<file path="src/rtl/cpu_mem_arbiter.sv">
// Purpose: round-robin arbiter putting CPU fetch and data requesters onto one memory port.
// Latency: req sampled -> mem_req next cycle; mem_ready -> done next cycle; minimum req-to-done is 2 cycles.
// Backpressure: mem_req and mem_* hold until mem_ready; requesters stall (req held) until their done pulse.
//
// Ports:
//   clock, reset          - single clock, synchronous active-high reset
//   if_req/if_addr        - fetch request in; if_rdata/if_done out
//   dm_req/we/addr/wdata  - data request in; dm_rdata/dm_done out
//   mem_req/we/addr/wdata - downstream request out; mem_ready/mem_rdata in
//   err                   - abort pulse, coincident with the aborted done
// Optional: define CPU_MEM_ARB_TIMEOUT_EN to abort a BUSY access after TIMEOUT
// cycles without mem_ready; otherwise BUSY waits forever and err is tied to 0.
module cpu_mem_arbiter #(
  parameter int ADDR_W  = 32,
  parameter int DATA_W  = 32,
  parameter int TIMEOUT = 1024
) (
  input  logic              clock,
  input  logic              reset,
  input  logic              if_req,
  input  logic [ADDR_W-1:0] if_addr,
  output logic [DATA_W-1:0] if_rdata,
  output logic              if_done,
  input  logic              dm_req,
  input  logic              dm_we,
  input  logic [ADDR_W-1:0] dm_addr,
  input  logic [DATA_W-1:0] dm_wdata,
  output logic [DATA_W-1:0] dm_rdata,
  output logic              dm_done,
  output logic              mem_req,
  output logic              mem_we,
  output logic [ADDR_W-1:0] mem_addr,
  output logic [DATA_W-1:0] mem_wdata,
  input  logic              mem_ready,
  input  logic [DATA_W-1:0] mem_rdata,
  output logic              err
);

  typedef enum logic [1:0] {IDLE, BUSY_I, BUSY_D, RESP} state_t;

  state_t r_state;
  logic   r_last_d;   // 1 when the most recent grant went to the data requester
  logic   r_err;

  // Data wins when it is the only requester, or on a tie when fetch was granted last.
  logic w_grant_d;
  assign w_grant_d = dm_req & (~if_req | ~r_last_d);

`ifdef CPU_MEM_ARB_TIMEOUT_EN
  localparam int CNT_W = $clog2(TIMEOUT + 1);
  logic [CNT_W-1:0] r_cnt;
  assign err = r_err;
`else
  // TIMEOUT only matters when the abort counter is built in.
  logic w_unused_timeout;
  assign w_unused_timeout = (TIMEOUT > 1);
  assign err = 1'b0;
`endif

  always_ff @(posedge clock) begin
    if (reset) begin
      r_state   <= IDLE;
      r_last_d  <= 1'b0;
      r_err     <= 1'b0;
      if_rdata  <= '0;
      if_done   <= 1'b0;
      dm_rdata  <= '0;
      dm_done   <= 1'b0;
      mem_req   <= 1'b0;
      mem_we    <= 1'b0;
      mem_addr  <= '0;
      mem_wdata <= '0;
`ifdef CPU_MEM_ARB_TIMEOUT_EN
      r_cnt     <= '0;
`endif
    end else begin
      // Completion and abort flags are single-cycle pulses, raised only on entry to RESP.
      if_done <= 1'b0;
      dm_done <= 1'b0;
      r_err   <= 1'b0;
      case (r_state)
        IDLE: begin
          if (if_req || dm_req) begin
            mem_req <= 1'b1;
`ifdef CPU_MEM_ARB_TIMEOUT_EN
            r_cnt   <= '0;
`endif
            if (w_grant_d) begin
              mem_we    <= dm_we;
              mem_addr  <= dm_addr;
              mem_wdata <= dm_wdata;
              r_last_d  <= 1'b1;
              r_state   <= BUSY_D;
            end else begin
              mem_we    <= 1'b0;
              mem_addr  <= if_addr;
              mem_wdata <= '0;
              r_last_d  <= 1'b0;
              r_state   <= BUSY_I;
            end
          end
        end
        BUSY_I, BUSY_D: begin
          if (mem_ready) begin
            mem_req <= 1'b0;
            r_state <= RESP;
            if (r_state == BUSY_I) begin
              if_done  <= 1'b1;
              if_rdata <= mem_rdata;
            end else begin
              dm_done <= 1'b1;
              // A write completion leaves the last read word in place.
              if (!mem_we) dm_rdata <= mem_rdata;
            end
          end
`ifdef CPU_MEM_ARB_TIMEOUT_EN
          else if (r_cnt == CNT_W'(TIMEOUT - 1)) begin
            // Counter reaches TIMEOUT at this edge: give up, read data untouched.
            mem_req <= 1'b0;
            r_state <= RESP;
            r_err   <= 1'b1;
            if (r_state == BUSY_I) if_done <= 1'b1;
            else                   dm_done <= 1'b1;
          end else begin
            r_cnt <= r_cnt + 1'b1;
          end
`endif
        end
        RESP: begin
          // Requests are ignored here; arbitration resumes from IDLE.
          r_state <= IDLE;
        end
        default: r_state <= IDLE;
      endcase
    end
  end

endmodule
</file>
<file path="config.mk">
export PLATFORM = ihp-sg13g2
export DESIGN_NAME = cpu_mem_arbiter
export DESIGN_NICKNAME = d
export VERILOG_FILES = /design/src/rtl/cpu_mem_arbiter.sv
export SDC_FILE = /design/constraint.sdc
export NUM_CORES = 1
export LEC_CHECK = 0
export BUFFER_PORTS_ARGS = -buffer_cell sg13g2_buf_1
export CAP_MARGIN = 15
export CORE_MARGIN = 17
export CORE_UTILIZATION = 50
export DETAILED_ROUTE_END_ITERATION = 7
export PLACE_DENSITY = 0.84
export RECOVER_POWER = 50
export SKIP_CTS_REPAIR_TIMING = 1
export SLEW_MARGIN = 20
export SYNTH_ARGS = -nofsm -noshare
export SYNTH_HDL_FRONTEND = slang
export SYNTH_SLANG_ARGS = --single-unit
</file>
<file path="constraint.sdc">
create_clock -name clock -period 2.63 [get_ports clock]
set_input_delay 0.526 -clock clock [delete_from_list [all_inputs] [get_ports clock]]
set_output_delay 0.526 -clock clock [all_outputs]
set_load 0.1 [all_outputs]
</file>
==> results of run 1 <==
-- power by group --
part	total (W)	internal (W)	switching, W
clock network	0.00256	0.00181	0.000748
registers	0.00304	0.00299	0.0000564
logic	0.00112	0.000271	0.000850
total	0.00672	0.00507	0.00165
-- area by class of cell --
cell class,count,area [µm²],area share [%]
Clock inverter,7,38.10,0.2278
Sequential cell,135,6613,39.55
Multi-Input combinational cell,409,4717,28.21
Tie cell,136,987.0,5.902
Inverter,35,190.5,1.139
Clock buffer,49,1504,8.994
Timing Repair Buffer,368,2673,15.98
-- worst min path at each step --
stage / start / to / slack [ns] / cells after the start
finish: mem_wdata[12]$_SDFFE_PP0P_ / mem_wdata[12]$_SDFFE_PP0P_ / 0.30 / 2
global route: mem_wdata[12]$_SDFFE_PP0P_ / mem_wdata[12]$_SDFFE_PP0P_ / 0.32 / 2
CTS: mem_wdata[12]$_SDFFE_PP0P_ / mem_wdata[12]$_SDFFE_PP0P_ / 0.30 / 2
detailed placement: mem_wdata[12]$_SDFFE_PP0P_ / mem_wdata[12]$_SDFFE_PP0P_ / 0.29 / 2
global placement: mem_wdata[3]$_SDFFE_PP0P_ / mem_wdata[3]$_SDFFE_PP0P_ / 0.29 / 2
floorplan: r_last_d$_SDFFE_PP0P_ / r_last_d$_SDFFE_PP0P_ / 0.31 / 2
-- worst register-to-register path: stages, from the launching register on --
cell	delay, ns
sg13g2_dfrbpq_1	0.26
sg13g2_nand3b_1	0.14
sg13g2_nor2_1	0.32
sg13g2_buf_1	0.29
sg13g2_buf_1	0.26
sg13g2_mux2_1	0.22
-- through the flow --
step	hold slack, ns	setup WS, ns
2_1_floorplan	0.3066	1.391
3_3_place_gp	0.2884	0.8562
3_5_place_dp	0.2940	0.8066
4_1_cts	0.2990	1.111
5_1_grt	0.3151	0.8847
6_report	0.2987	1.011
-- cell families after synthesis --
logic type | after synthesis | synth area share [%]
and+or+nand+nor | 175 | 13.29
AOI/OAI and AO/OA | 169 | 15.26
DFF | 135 | 53.18
buffers and inverters | 113 | 8.696
muxes | 64 | 9.338
other | 2 | 0.1167
xor gates and xnor gates | 1 | 0.1167
-- registers in the layout (all words and copies together), names as in the netlist --
name and count:
dm_done 1, dm_rdata 32, mem_we 1, mem_addr 32, mem_wdata 32, r_state 2, mem_req 1, r_last_d 1
if_rdata 32, if_done 1
-- per-layer routing --
layer   global-route usage, %  vias to the layer above  wire (µm)
Metal1                      -                     3277          -
Metal2                  29.96                     2846      16630
Metal3                  15.19                      204      11920
Metal4                 0.3879                        0       1340
Metal5                      0                        -          0
-- placed cells by master (no fill, tap or decap) --
| cell | count |
|---|---|
| sg13g2_a21oi_1 | 35 |
| sg13g2_a221oi_1 | 67 |
| sg13g2_and2_1 | 33 |
| sg13g2_buf_1 | 367 |
| sg13g2_buf_16 | 16 |
| sg13g2_buf_2 | 1 |
| sg13g2_buf_8 | 33 |
| sg13g2_dfrbpq_1 | 135 |
| sg13g2_inv_1 | 42 |
| sg13g2_mux2_1 | 64 |
| sg13g2_nand2_1 | 1 |
| sg13g2_nand2b_1 | 2 |
| sg13g2_nand3_1 | 1 |
| sg13g2_nand3b_1 | 2 |
| sg13g2_nand4_1 | 33 |
| sg13g2_nor2_1 | 5 |
| sg13g2_nor2b_1 | 97 |
| sg13g2_o21ai_1 | 67 |
| sg13g2_or2_1 | 1 |
| sg13g2_tiehi | 135 |
| sg13g2_tielo | 1 |
| sg13g2_xor2_1 | 1 |
==> PnR_summary.wiki, run 1 <==
{| class="wikitable"
! Metric !! Value
|-
| Slowest library cell on the worst path || sg13g2_nor2_1
|-
| Final setup violation count || 0
|-
| Longest Clk Path Bufs || 3
|-
| Static leakage || 579.5 nW
|-
| First-pass detailed-route iteration total || 5
|-
| Seq cells post-synth || 135
|-
| Headroom to the max-slew limit || 81.71%
|-
| Initial DRC Count || 567
|-
| Mean area per synthesized cell || 18.87 µm²
|-
| Height of the chip || 191.7 µm
|-
| Fin Setup TNS || 0 ns
|-
| Die Outline Area || 36750 µm²
|-
| Number of port buffers || 265
|-
| H-tree levels || 5
|-
| Per-cell via count in the routed design || 5.555
|-
| Antenna Diode Count || 0
|-
| Post-route cell area || 16720 µm²
|-
| Cells on worst reg2reg path || 5
|-
| Top cell type's share of synthesized area || 53.18%
|-
| CTS sink count || 135
|-
| Biggest area consumer among synthesized cells || sg13g2_dfrbpq_1
|-
| Final min period || 1.619 ns
|-
| Register-to-Register Setup Slack || 1.02 ns
|-
| Maximum number of pins on one net before global-route repair || 17
|-
| Largest delay share family, worst path || buffers and inverters
|-
| Number of max-fanout violations in the final report || 1
|-
| Cell with the most instances on the worst path || sg13g2_buf_1
|-
| Most used flip-flop cell after synthesis || sg13g2_dfrbpq_1
|-
| Unrepaired setup endpoints after global routing || false
|-
| TritonCTS clock tree || done
|-
| Clock latency of the later-clocked register in the worst-skew pair || 0.37 ns
|-
| Share of the yosys chip area belonging to registers || 53.18%
|-
| Worst-path fanout max || 8
|-
| DR vias || 6327
|-
| Site row count || 41
|-
| YS warnings || 1
|-
| IR drop worst, VDD || 7626 µV
|-
| Initial cell density of the core || 51.12%
|-
| Inserted Clock Buffers || 49
|-
| Top cell types by occurrence after synthesis || sg13g2_dfrbpq_1 (135), sg13g2_nor2b_1 (97), sg13g2_a221oi_1 (67), sg13g2_o21ai_1 (67), sg13g2_mux2_1 (64)
|-
| Critical path startpoint || mem_ready
|-
| Kind of path behind the tightest hold check || reg -> reg
|-
| Highest attainable clock frequency || 617.7 MHz
|-
| DIE WIDTH || 191.7 µm
|-
| Max-capacitance violation count || 0
|-
| Number of nets in the layout || 1268
|-
| Crit path required time || 2.87 ns
|-
| Count of pins over their slew limit || 0
|-
| Cell area after synthesis || 12440 µm²
|-
| Final antenna-violating net count || 0
|-
| Reg2reg start || r_state[1]$_SDFFE_PP0P_
|-
| Post-layout instance count excluding filler cells || 1139
|-
| Number of distinct standard cells referenced by the synthesized netlist || 25
|-
| Share of cells above drive strength 1 || 4.390%
|-
| CTS root buf || sg13g2_buf_8
|-
| Total placed instance area || 15190 µm²
|-
| Power Density || 401.9 nW/µm²
|-
| Reg-to-reg endpoint || dm_rdata[14]$_SDFFE_PP0P_
|-
| Core outline area || 24330 µm²
|-
| Growth of design area from synthesis to finish || 34.48%
|-
| End point of the critical path || dm_rdata[14]$_SDFFE_PP0P_
|-
| Worst Tran Pin Value || 0.4585 ns
|-
| Wire length of the first global-routing pass || 46090 µm
|-
| Worst clock skew || 0.008882 ns
|-
| Count of endpoints failing hold in the final timing report || 0
|-
| Number of global-route vias before repair || 6598
|-
| GRT overflow || 0
|-
| Num tapcells || 0
|-
| Total Power || 0.006721 W
|-
| Kind of launch point of the worst setup path || primary input
|-
| Dominant cell by count in the synthesized netlist || sg13g2_dfrbpq_1
|-
| Placed cells || 1083
|-
| Stage delay of the slowest cell on the critical path || 0.32 ns
|-
| Share of the cycle needed by the critical path after routing || 61.56%
|-
| Worst setup path class || in -> reg
|-
| Antenna violations before repair || 0
|-
| Clock-pin slew on the worst setup and hold paths || 0.02 ns
|-
| Post-Route Utilization || 68.75%
|-
| Final routed DRC violation total || 0
|-
| Routed length per instance || 26.25 µm
|-
| Detailed Place HPWL || 23960 µm
|-
| Cell-by-cell listing of the critical path || buf_1 -> nand3b_1 -> nor2_1 -> buf_1 -> buf_1 -> mux2_1
|-
| Number of cells on the critical path || 6
|-
| Global-route total usage across every layer || 10.96%
|-
| Global placer's final weighted congestion || 0.5576
|-
| Data arrival time of the critical path || 1.86 ns
|-
| Boundary Pins || 267
|-
| Filler instances || 1163
|-
| Status || finished with violations
|-
| Critical path endpoint category || register
|-
| Total detailed-routing wirelength || 29900 µm
|-
| Leading post-synthesis cells by cell area || sg13g2_dfrbpq_1 (53%), sg13g2_mux2_1 (9.3%), sg13g2_a221oi_1 (7.8%)
|-
| Violated checks || fanout limit
|-
| Bufs and invs on worst path || 3
|-
| Gate Count Post-Synth || 659
|}
Power figures use the tool's default switching activity.
==> inputs of run 2 (changes only) <==
clock period = 1.6 ns   (was 2.63 ns; I/O delays follow)
==> run 2 against run 1 <==
  * Via count up 1.4%
  * Sequential share of layout area down 0.45 points
  * Die area unchanged
  * Global-route usage about the same
  * Non-clock buffer count up 22
  * Combinational power up 66%
  * First-iteration DRC count down 18%
  * Design area up 1.1%
  * Cell count up 1.9%
  * Sequential cell count unchanged
  * Hold slack worse by 0.16 ns
  * The run still ends with fanout limit unresolved
==> PnR_summary.wiki, run 2 (same netlist as run 1, synthesis figures left out) <==
{| class="wikitable"
! Metric !! Value
|-
| First-pass detailed-route iteration total || 5 (unchanged)
|-
| Inserted Clock Buffers || 49 (unchanged)
|-
| Net Sw Frac || 24.58% (was 24.60%)
|-
| Kind of launch point of the worst setup path || register (was primary input)
|-
| Post-Route Utilization || 69.53% (was 68.75%)
|-
| Number of max-fanout violations in the final report || 1 (unchanged)
|-
| Top library cells by usage in the layout, fill and taps aside || sg13g2_buf_1 (382), sg13g2_dfrbpq_1 (135), sg13g2_tiehi (135) (was sg13g2_buf_1 (367), sg13g2_dfrbpq_1 (135), sg13g2_tiehi (135))
|-
| Crit path required time || 1.28 ns (was 2.87 ns)
|-
| Site row count || 41 (unchanged)
|-
| Fin Setup TNS || 0 ns (unchanged)
|-
| Status || finished with violations (unchanged)
|-
| Share of cells above drive strength 1 || 4.996% (was 4.390%)
|-
| Critical path endpoint category || primary output (was register)
|-
| Antenna Diode Count || 0 (unchanged)
|-
| Final setup violation count || 0 (unchanged)
|-
| Initial cell density of the core || 51.12% (unchanged)
|-
| Headroom to the max-slew limit || 81.59% (was 81.71%)
|-
| Core outline area || 24330 µm² (unchanged)
|-
| Worst min-delay path startpoint || if_addr[16] (was mem_wdata[12]$_SDFFE_PP0P_)
|-
| Unrepaired setup endpoints after global routing || false (unchanged)
|-
| Static leakage || 571.2 nW (was 579.5 nW)
|-
| Final antenna-violating net count || 0 (unchanged)
|-
| Worst setup path class || reg -> out (was in -> reg)
|-
| Maximum number of pins on one net before global-route repair || 17 (unchanged)
|-
| Longest Clk Path Bufs || 3 (unchanged)
|-
| Cell-by-cell listing of the critical path || buf_1 (was buf_1 -> nand3b_1 -> nor2_1 -> buf_1 -> buf_1 -> mux2_1)
|-
| Global placer's final weighted congestion || 0.5573 (was 0.5576)
|-
| Cell internal pwr || 0.008343 W (was 0.005067 W)
|-
| Kind of path behind the tightest hold check || in -> reg (was reg -> reg)
|-
| Bufs and invs on worst path || 1 (was 3)
|-
| Global-route total usage across every layer || 10.99% (was 10.96%)
|-
| Area used by sequential logic in the layout || 6613 µm² (unchanged)
|-
| Most common cell after layout, fill and taps aside || sg13g2_buf_1 (unchanged)
|-
| Antenna violations before repair || 0 (unchanged)
|-
| Largest delay share family, worst path || buffers and inverters (unchanged)
|-
| Total detailed-routing wirelength || 30210 µm (was 29900 µm)
|-
| Filler instances || 1157 (was 1163)
|-
| Final routed DRC violation total || 0 (unchanged)
|-
| Worst Tran Pin Value || 0.4617 ns (was 0.4585 ns)
|-
| Clock-pin slew on the worst setup and hold paths || 0.03 ns (was 0.02 ns)
|-
| Count of pins over their slew limit || 0 (unchanged)
|-
| Highest attainable clock frequency || 781.2 MHz
|-
| Clock network fraction of total power || 38.0% (about the same)
|-
| Violated checks || fanout limit (unchanged)
|-
| Minimum hold slack || 0.1353 ns (was 0.2987 ns)
|-
| Stage delay of the slowest cell on the critical path || 0.37 ns (was 0.32 ns)
|-
| Wire length of the first global-routing pass || 46110 µm (was 46090 µm)
|-
| Slowest library cell on the worst path || sg13g2_buf_1 (was sg13g2_nor2_1)
|-
| GRT overflow || 0 (unchanged)
|-
| Clock latency of the later-clocked register in the worst-skew pair || 0.37 ns (about the same)
|-
| Power Density || 654.1 nW/µm² (was 401.9 nW/µm²)
|-
| Critical path startpoint || mem_we$_SDFFE_PP0P_ (was mem_ready)
|-
| Worst-path fanout max || 3 (was 8)
|-
| Relative contribution of sequential cells to total power || 45.2% (was 45.3%)
|-
| Height of the chip || 191.7 µm (unchanged)
|-
| Num tapcells || 0 (unchanged)
|-
| TritonCTS clock tree || done (unchanged)
|-
| Per-cell via count in the routed design || 5.524 (was 5.555)
|-
| Share of the cycle needed by the critical path after routing || 80.00%
|-
| H-tree levels || 5 (unchanged)
|-
| DR vias || 6413 (was 6327)
|-
| Routed length per instance || 26.02 µm (was 26.25 µm)
|-
| Boundary Pins || 267 (unchanged)
|-
| Area of combinational cells with multiple inputs || 4721 µm² (was 4717 µm²)
|-
| Data arrival time of the critical path || 0.96 ns (was 1.86 ns)
|-
| CTS root buf || sg13g2_buf_8 (unchanged)
|-
| Final min period || 1.280 ns
|-
| Max-capacitance violation count || 0 (unchanged)
|-
| Number of port buffers || 265 (unchanged)
|-
| Sw Pwr || 0.002719 W (was 0.001654 W)
|-
| Detailed Place HPWL || 23930 µm (was 23960 µm)
|-
| Number of nets in the layout || 1290 (was 1268)
|-
| Count of endpoints failing hold in the final timing report || 0 (unchanged)
|-
| Worst clock skew || 0.01214 ns (was 0.008882 ns)
|-
| Combinational Power Share || 16.8% (was 16.7%)
|-
| Initial DRC Count || 463 (was 567)
|-
| Growth of design area from synthesis to finish || 36.01% (was 34.48%)
|-
| Die Outline Area || 36750 µm² (unchanged)
|-
| Reg2reg start || r_state[1]$_SDFFE_PP0P_ (unchanged)
|-
| Number of global-route vias before repair || 6570 (was 6598)
|-
| CTS sink count || 135 (unchanged)
|-
| IR drop worst, VDD || 7268 µV (was 7626 µV)
|-
| DIE WIDTH || 191.7 µm (unchanged)
|}
## run 2: changes by cell type in the layout (fill, tap and decap cells not counted)
cell and delta:
sg13g2_buf_8 +1, sg13g2_nor2_1 -1, sg13g2_nor2_2 +1, sg13g2_buf_2 +6, sg13g2_buf_1 +15
## run 2: layout make-up
type / count / share of cell area, %
Sequential cell: 135 / 39.10
Multi-Input combinational cell: 409 / 27.91
Timing Repair Buffer: 390 / 16.91
Clock buffer: 49 / 8.893
Tie cell: 136 / 5.836
Inverter: 35 / 1.126
Clock inverter: 7 / 0.2253
## run 2: final timing paths
path	end	slack (ns)	cells past startpoint
setup / recovery	mem_we	0.32	1
hold / removal	mem_addr[16]$_SDFFE_PP0P_	0.14	3
setup reg to reg	mem_wdata[12]$_SDFFE_PP0P_	0.35	5
hold reg to reg	mem_addr[13]$_SDFFE_PP0P_	0.30	2
## run 2: power by group through the flow
| stage | logic [W] | clock network (W) | registers (W) |
|---|---|---|---|
| detailed placement | 0.00185 | 0 | 0.00504 |
| floorplan | 0.000705 | 0 | 0.00585 |
| global route | 0.00197 | 0.00441 | 0.00502 |
| global placement | 0.00184 | 0 | 0.00503 |
| CTS | 0.00187 | 0.00425 | 0.00501 |
| finish | 0.00186 | 0.00420 | 0.00500 |
## run 2: layer usage
layer,track usage [%],routed length (µm)
Metal2,29.77,16810
Metal5,0,17
Metal3,15.59,12140
Metal4,0.2061,1242
## run 2: through the flow
step                      setup slack (ns)  total power [W]  cells  area, µm²
after floorplan                     0.5463         0.006558    793      13410
after global placement              0.3055         0.006864   1105      15430
after detailed placement            0.2703         0.006892   1105      15430
after CTS                           0.2894          0.01112   1161      16970
after global routing                0.2307          0.01140   1161      16910
final                               0.3200          0.01106   1161      16910
==> inputs of run 3 (changes only) <==
ABC_AREA = 1   (was unset)
PLACE_DENSITY = 0.86   (was 0.84)
clock period = 1.3 ns   (was 1.6 ns; I/O delays follow)
==> run 3 against run 2 <==
  * The run still ends with fanout limit unresolved
  * Non-clock buffer count fell by 24
  * Setup slack got worse by 0.22 ns
  * Total power rose by 66%
  * Critical path depth did not move
  * Critical path type unchanged
  * Largest power group unchanged
==> PnR_summary.wiki, run 3 <==
{| class="wikitable"
! Metric !! Value
|-
| Worst setup path class || reg -> out (unchanged)
|-
| TritonCTS clock tree || done (unchanged)
|-
| Count of endpoints failing hold in the final timing report || 0 (unchanged)
|-
| Metal2 usage || 27.62% (was 29.77%)
|-
| Share of cells above drive strength 1 || 9.075% (was 4.996%)
|-
| Data arrival time of the critical path || 0.94 ns (was 0.96 ns)
|-
| Global route hottest layer || Metal2 (unchanged)
|-
| Global placer's final weighted congestion || 0.6122 (was 0.5573)
|-
| Share of the cycle needed by the critical path after routing || 92.55%
|-
| Kind of launch point of the worst setup path || register (unchanged)
|-
| Top library cells by usage in the layout, fill and taps aside || sg13g2_buf_1 (351), sg13g2_a21oi_1 (150), sg13g2_dfrbpq_1 (135), sg13g2_tiehi (135), sg13g2_o21ai_1 (96) (was sg13g2_buf_1 (382), sg13g2_dfrbpq_1 (135), sg13g2_tiehi (135))
|-
| Status || finished with violations (unchanged)
|-
| Leading post-synthesis cells by cell area || sg13g2_dfrbpq_1 (59%), sg13g2_a21oi_1 (12%), sg13g2_o21ai_1 (7.8%) (was sg13g2_dfrbpq_1 (53%), sg13g2_mux2_1 (9.3%), sg13g2_a221oi_1 (7.8%))
|-
| Violated checks || fanout limit (unchanged)
|-
| Cells on worst reg2reg path || 7 (was 5)
|-
| Biggest area consumer among synthesized cells || sg13g2_dfrbpq_1 (unchanged)
|-
| Dominant cell by count in the synthesized netlist || sg13g2_a21oi_1 (was sg13g2_dfrbpq_1)
|-
| IR drop worst, VDD || 13300 µV (was 7268 µV)
|-
| Share of the yosys chip area belonging to registers || 59.05% (was 53.18%)
|-
| Most common cell after layout, fill and taps aside || sg13g2_buf_1 (unchanged)
|-
| Core outline area || 22010 µm² (was 24330 µm²)
|-
| Height of the chip || 183.7 µm (was 191.7 µm)
|-
| First-pass detailed-route iteration total || 4 (was 5)
|-
| Growth of design area from synthesis to finish || 40.97% (was 36.01%)
|-
| Worst clock skew || 0.008924 ns (was 0.01214 ns)
|-
| Max-capacitance violation count || 0 (unchanged)
|-
| Wire length of the first global-routing pass || 41650 µm (was 46110 µm)
|-
| Number of nets in the layout || 1275 (was 1290)
|-
| Highest attainable clock frequency || 831.2 MHz
|-
| Total detailed-routing wirelength || 27930 µm (was 30210 µm)
|-
| Number of port buffers || 265 (unchanged)
|-
| DR vias || 5898 (was 6413)
|-
| Static leakage || 502.2 nW (was 571.2 nW)
|-
| H-tree levels || 5 (unchanged)
|-
| Global-route total usage across every layer || 11.06% (was 10.99%)
|-
| Metal3 global-route usage || 17.23% (was 15.59%)
|-
| Count of pins over their slew limit || 0 (unchanged)
|-
| Gate Count Post-Synth || 643 (was 659)
|-
| Headroom to the max-slew limit || 81.92% (was 81.59%)
|-
| Detailed Place HPWL || 21130 µm (was 23930 µm)
|-
| Number of global-route vias before repair || 6036 (was 6570)
|-
| Final setup violation count || 0 (unchanged)
|-
| Worst Tran Pin Value || 0.4533 ns (was 0.4617 ns)
|-
| Antenna violations before repair || 0 (unchanged)
|-
| YS warnings || 1 (unchanged)
|-
| GRT overflow || 0 (unchanged)
|-
| Number of max-fanout violations in the final report || 1 (unchanged)
|-
| Total Power || 0.01842 W (was 0.01106 W)
|-
| DIE WIDTH || 183.7 µm (was 191.7 µm)
|-
| Fin Setup TNS || 0 ns (unchanged)
|-
| Critical path startpoint || mem_we$_SDFFE_PP0P_ (unchanged)
|-
| Top cell types by occurrence after synthesis || sg13g2_a21oi_1 (147), sg13g2_dfrbpq_1 (135), sg13g2_o21ai_1 (96) (was sg13g2_dfrbpq_1 (135), sg13g2_nor2b_1 (97), sg13g2_a221oi_1 (67), sg13g2_o21ai_1 (67), sg13g2_mux2_1 (64))
|-
| Bufs and invs on worst path || 1 (unchanged)
|-
| Initial cell density of the core || 50.89% (was 51.12%)
|-
| Per-cell via count in the routed design || 5.147 (was 5.524)
|-
| Final routed DRC violation total || 0 (unchanged)
|-
| Minimum hold slack || 0.06351 ns (was 0.1353 ns)
|-
| Site row count || 39 (was 41)
|-
| Hold path cells || 3 (unchanged)
|-
| Largest delay share family, worst path || buffers and inverters (unchanged)
|-
| Post-Route Utilization || 71.75% (was 69.53%)
|-
| Power Density || 1166 nW/µm² (was 654.1 nW/µm²)
|-
| Num tapcells || 0 (unchanged)
|-
| Clock-pin slew on the worst setup and hold paths || 0.03 ns (about the same)
|-
| Clock latency of the later-clocked register in the worst-skew pair || 0.37 ns (about the same)
|-
| Register-to-Register Setup Slack || 0.13 ns (was 0.35 ns)
|-
| Top cell type's share of synthesized area || 59.05% (was 53.18%)
|-
| Cell-by-cell listing of the critical path || buf_1 (unchanged)
|-
| Maximum number of pins on one net before global-route repair || 17 (unchanged)
|-
| Final antenna-violating net count || 0 (unchanged)
|-
| Boundary Pins || 267 (unchanged)
|-
| CTS root buf || sg13g2_buf_8 (unchanged)
|-
| Antenna Diode Count || 0 (unchanged)
|-
| Metal4 track demand over resource in global routing || 0.6245% (was 0.2061%)
|-
| Crit path required time || 1.04 ns (was 1.28 ns)
|-
| CTS sink count || 135 (unchanged)
|-
| Slowest library cell on the worst path || sg13g2_buf_1 (unchanged)
|-
| Seq cells post-synth || 135 (unchanged)
|-
| Worst-path fanout max || 3 (unchanged)
|-
| Number of cells on the critical path || 1 (unchanged)
|-
| Final min period || 1.203 ns
|-
| Inserted Clock Buffers || 49 (unchanged)
|-
| Longest Clk Path Bufs || 3 (unchanged)
|-
| Unrepaired setup endpoints after global routing || false (unchanged)
|-
| Die Outline Area || 33730 µm² (was 36750 µm²)
|-
| Critical path endpoint category || primary output (unchanged)
|-
| Kind of path behind the tightest hold check || in -> reg (unchanged)
|-
| Routed length per instance || 24.37 µm (was 26.02 µm)
|-
| End point of the critical path || mem_we (unchanged)
|-
| Cell area after synthesis || 11200 µm² (was 12440 µm²)
|-
| Stage delay of the slowest cell on the critical path || 0.37 ns (about the same)
|-
| Initial DRC Count || 375 (was 463)
|-
| Most used flip-flop cell after synthesis || sg13g2_dfrbpq_1 (unchanged)
|-
| Reg2reg start || r_state[1]$_SDFFE_PP0P_ (unchanged)
|-
| Mean area per synthesized cell || 17.42 µm² (was 18.87 µm²)
|-
| Reg-to-reg endpoint || if_rdata[11]$_SDFFE_PP0P_ (was mem_wdata[12]$_SDFFE_PP0P_)
|-
| Number of distinct standard cells referenced by the synthesized netlist || 22 (was 25)
|}
## run 3: cell type report
type | count | area (µm²)
tie | 136 | 987.0
clock inverter | 7 | 38.10
fill | 978 | 6218
sequential | 135 | 6613
clock buffer | 49 | 1504
timing repair buffer | 366 | 2762
multi-input combinational | 383 | 3498
inverter | 70 | 386.5
## run 3: worst register-to-register path: stages (launching register included)
cell             delay (ns)
sg13g2_dfrbpq_1        0.23
sg13g2_inv_2           0.05
sg13g2_nand2_1         0.11
sg13g2_nor2_2          0.17
sg13g2_buf_8           0.13
sg13g2_buf_1           0.17
sg13g2_o21ai_1         0.11
sg13g2_a21oi_1         0.08
## run 3: logic make-up (layout without fill, tap and decap cells)
family,Yosys count,after routing,synth area share (%)
xor gates and xnor gates,1,1,0.1296
buffers and inverters,123,492,8.991
DFF,135,135,59.05
AOI/OAI and AO/OA,262,262,22.14
and+or+nand+nor,120,120,9.558
other,2,136,0.1296
## run 3: worst min path at each step
| stage | startpoint | to |
|---|---|---|
| 2_1_floorplan | r_last_d$_SDFFE_PP0P_ | r_last_d$_SDFFE_PP0P_ |
| 3_3_place_gp | dm_rdata[24]$_SDFFE_PP0P_ | dm_rdata[24]$_SDFFE_PP0P_ |
| 3_5_place_dp | dm_rdata[26]$_SDFFE_PP0P_ | dm_rdata[26]$_SDFFE_PP0P_ |
| 4_1_cts | dm_wdata[10] | mem_wdata[10]$_SDFFE_PP0P_ |
| 5_1_grt | dm_wdata[7] | mem_wdata[7]$_SDFFE_PP0P_ |
| 6_report | dm_wdata[22] | mem_wdata[22]$_SDFFE_PP0P_ |
## run 3: metal layers
metal | up-vias | wire, µm
Metal1 | 3106 | -
Metal2 | 2641 | 14510
Metal3 | 151 | 12330
Metal4 | 0 | 1087
Metal5 | - | 0
## run 3: metrics by stage
| step | area, µm² | cells | setup slack, ns |
|---|---|---|---|
| after floorplan | 12170 | 777 | 0.2218 |
| after global placement | 14330 | 1087 | 0.1191 |
| after detailed placement | 14350 | 1089 | 0.05335 |
| after CTS | 15890 | 1145 | 0.06426 |
| after global routing | 15790 | 1146 | 0.01901 |
| final | 15790 | 1146 | 0.09690 |
## run 3: power breakdown
part	switching (W)	internal (W)
Sequential	0.000352	0.00699
Combinational	0.00478	0.00111
Clock	0.00152	0.00366
Total	0.00665	0.0118
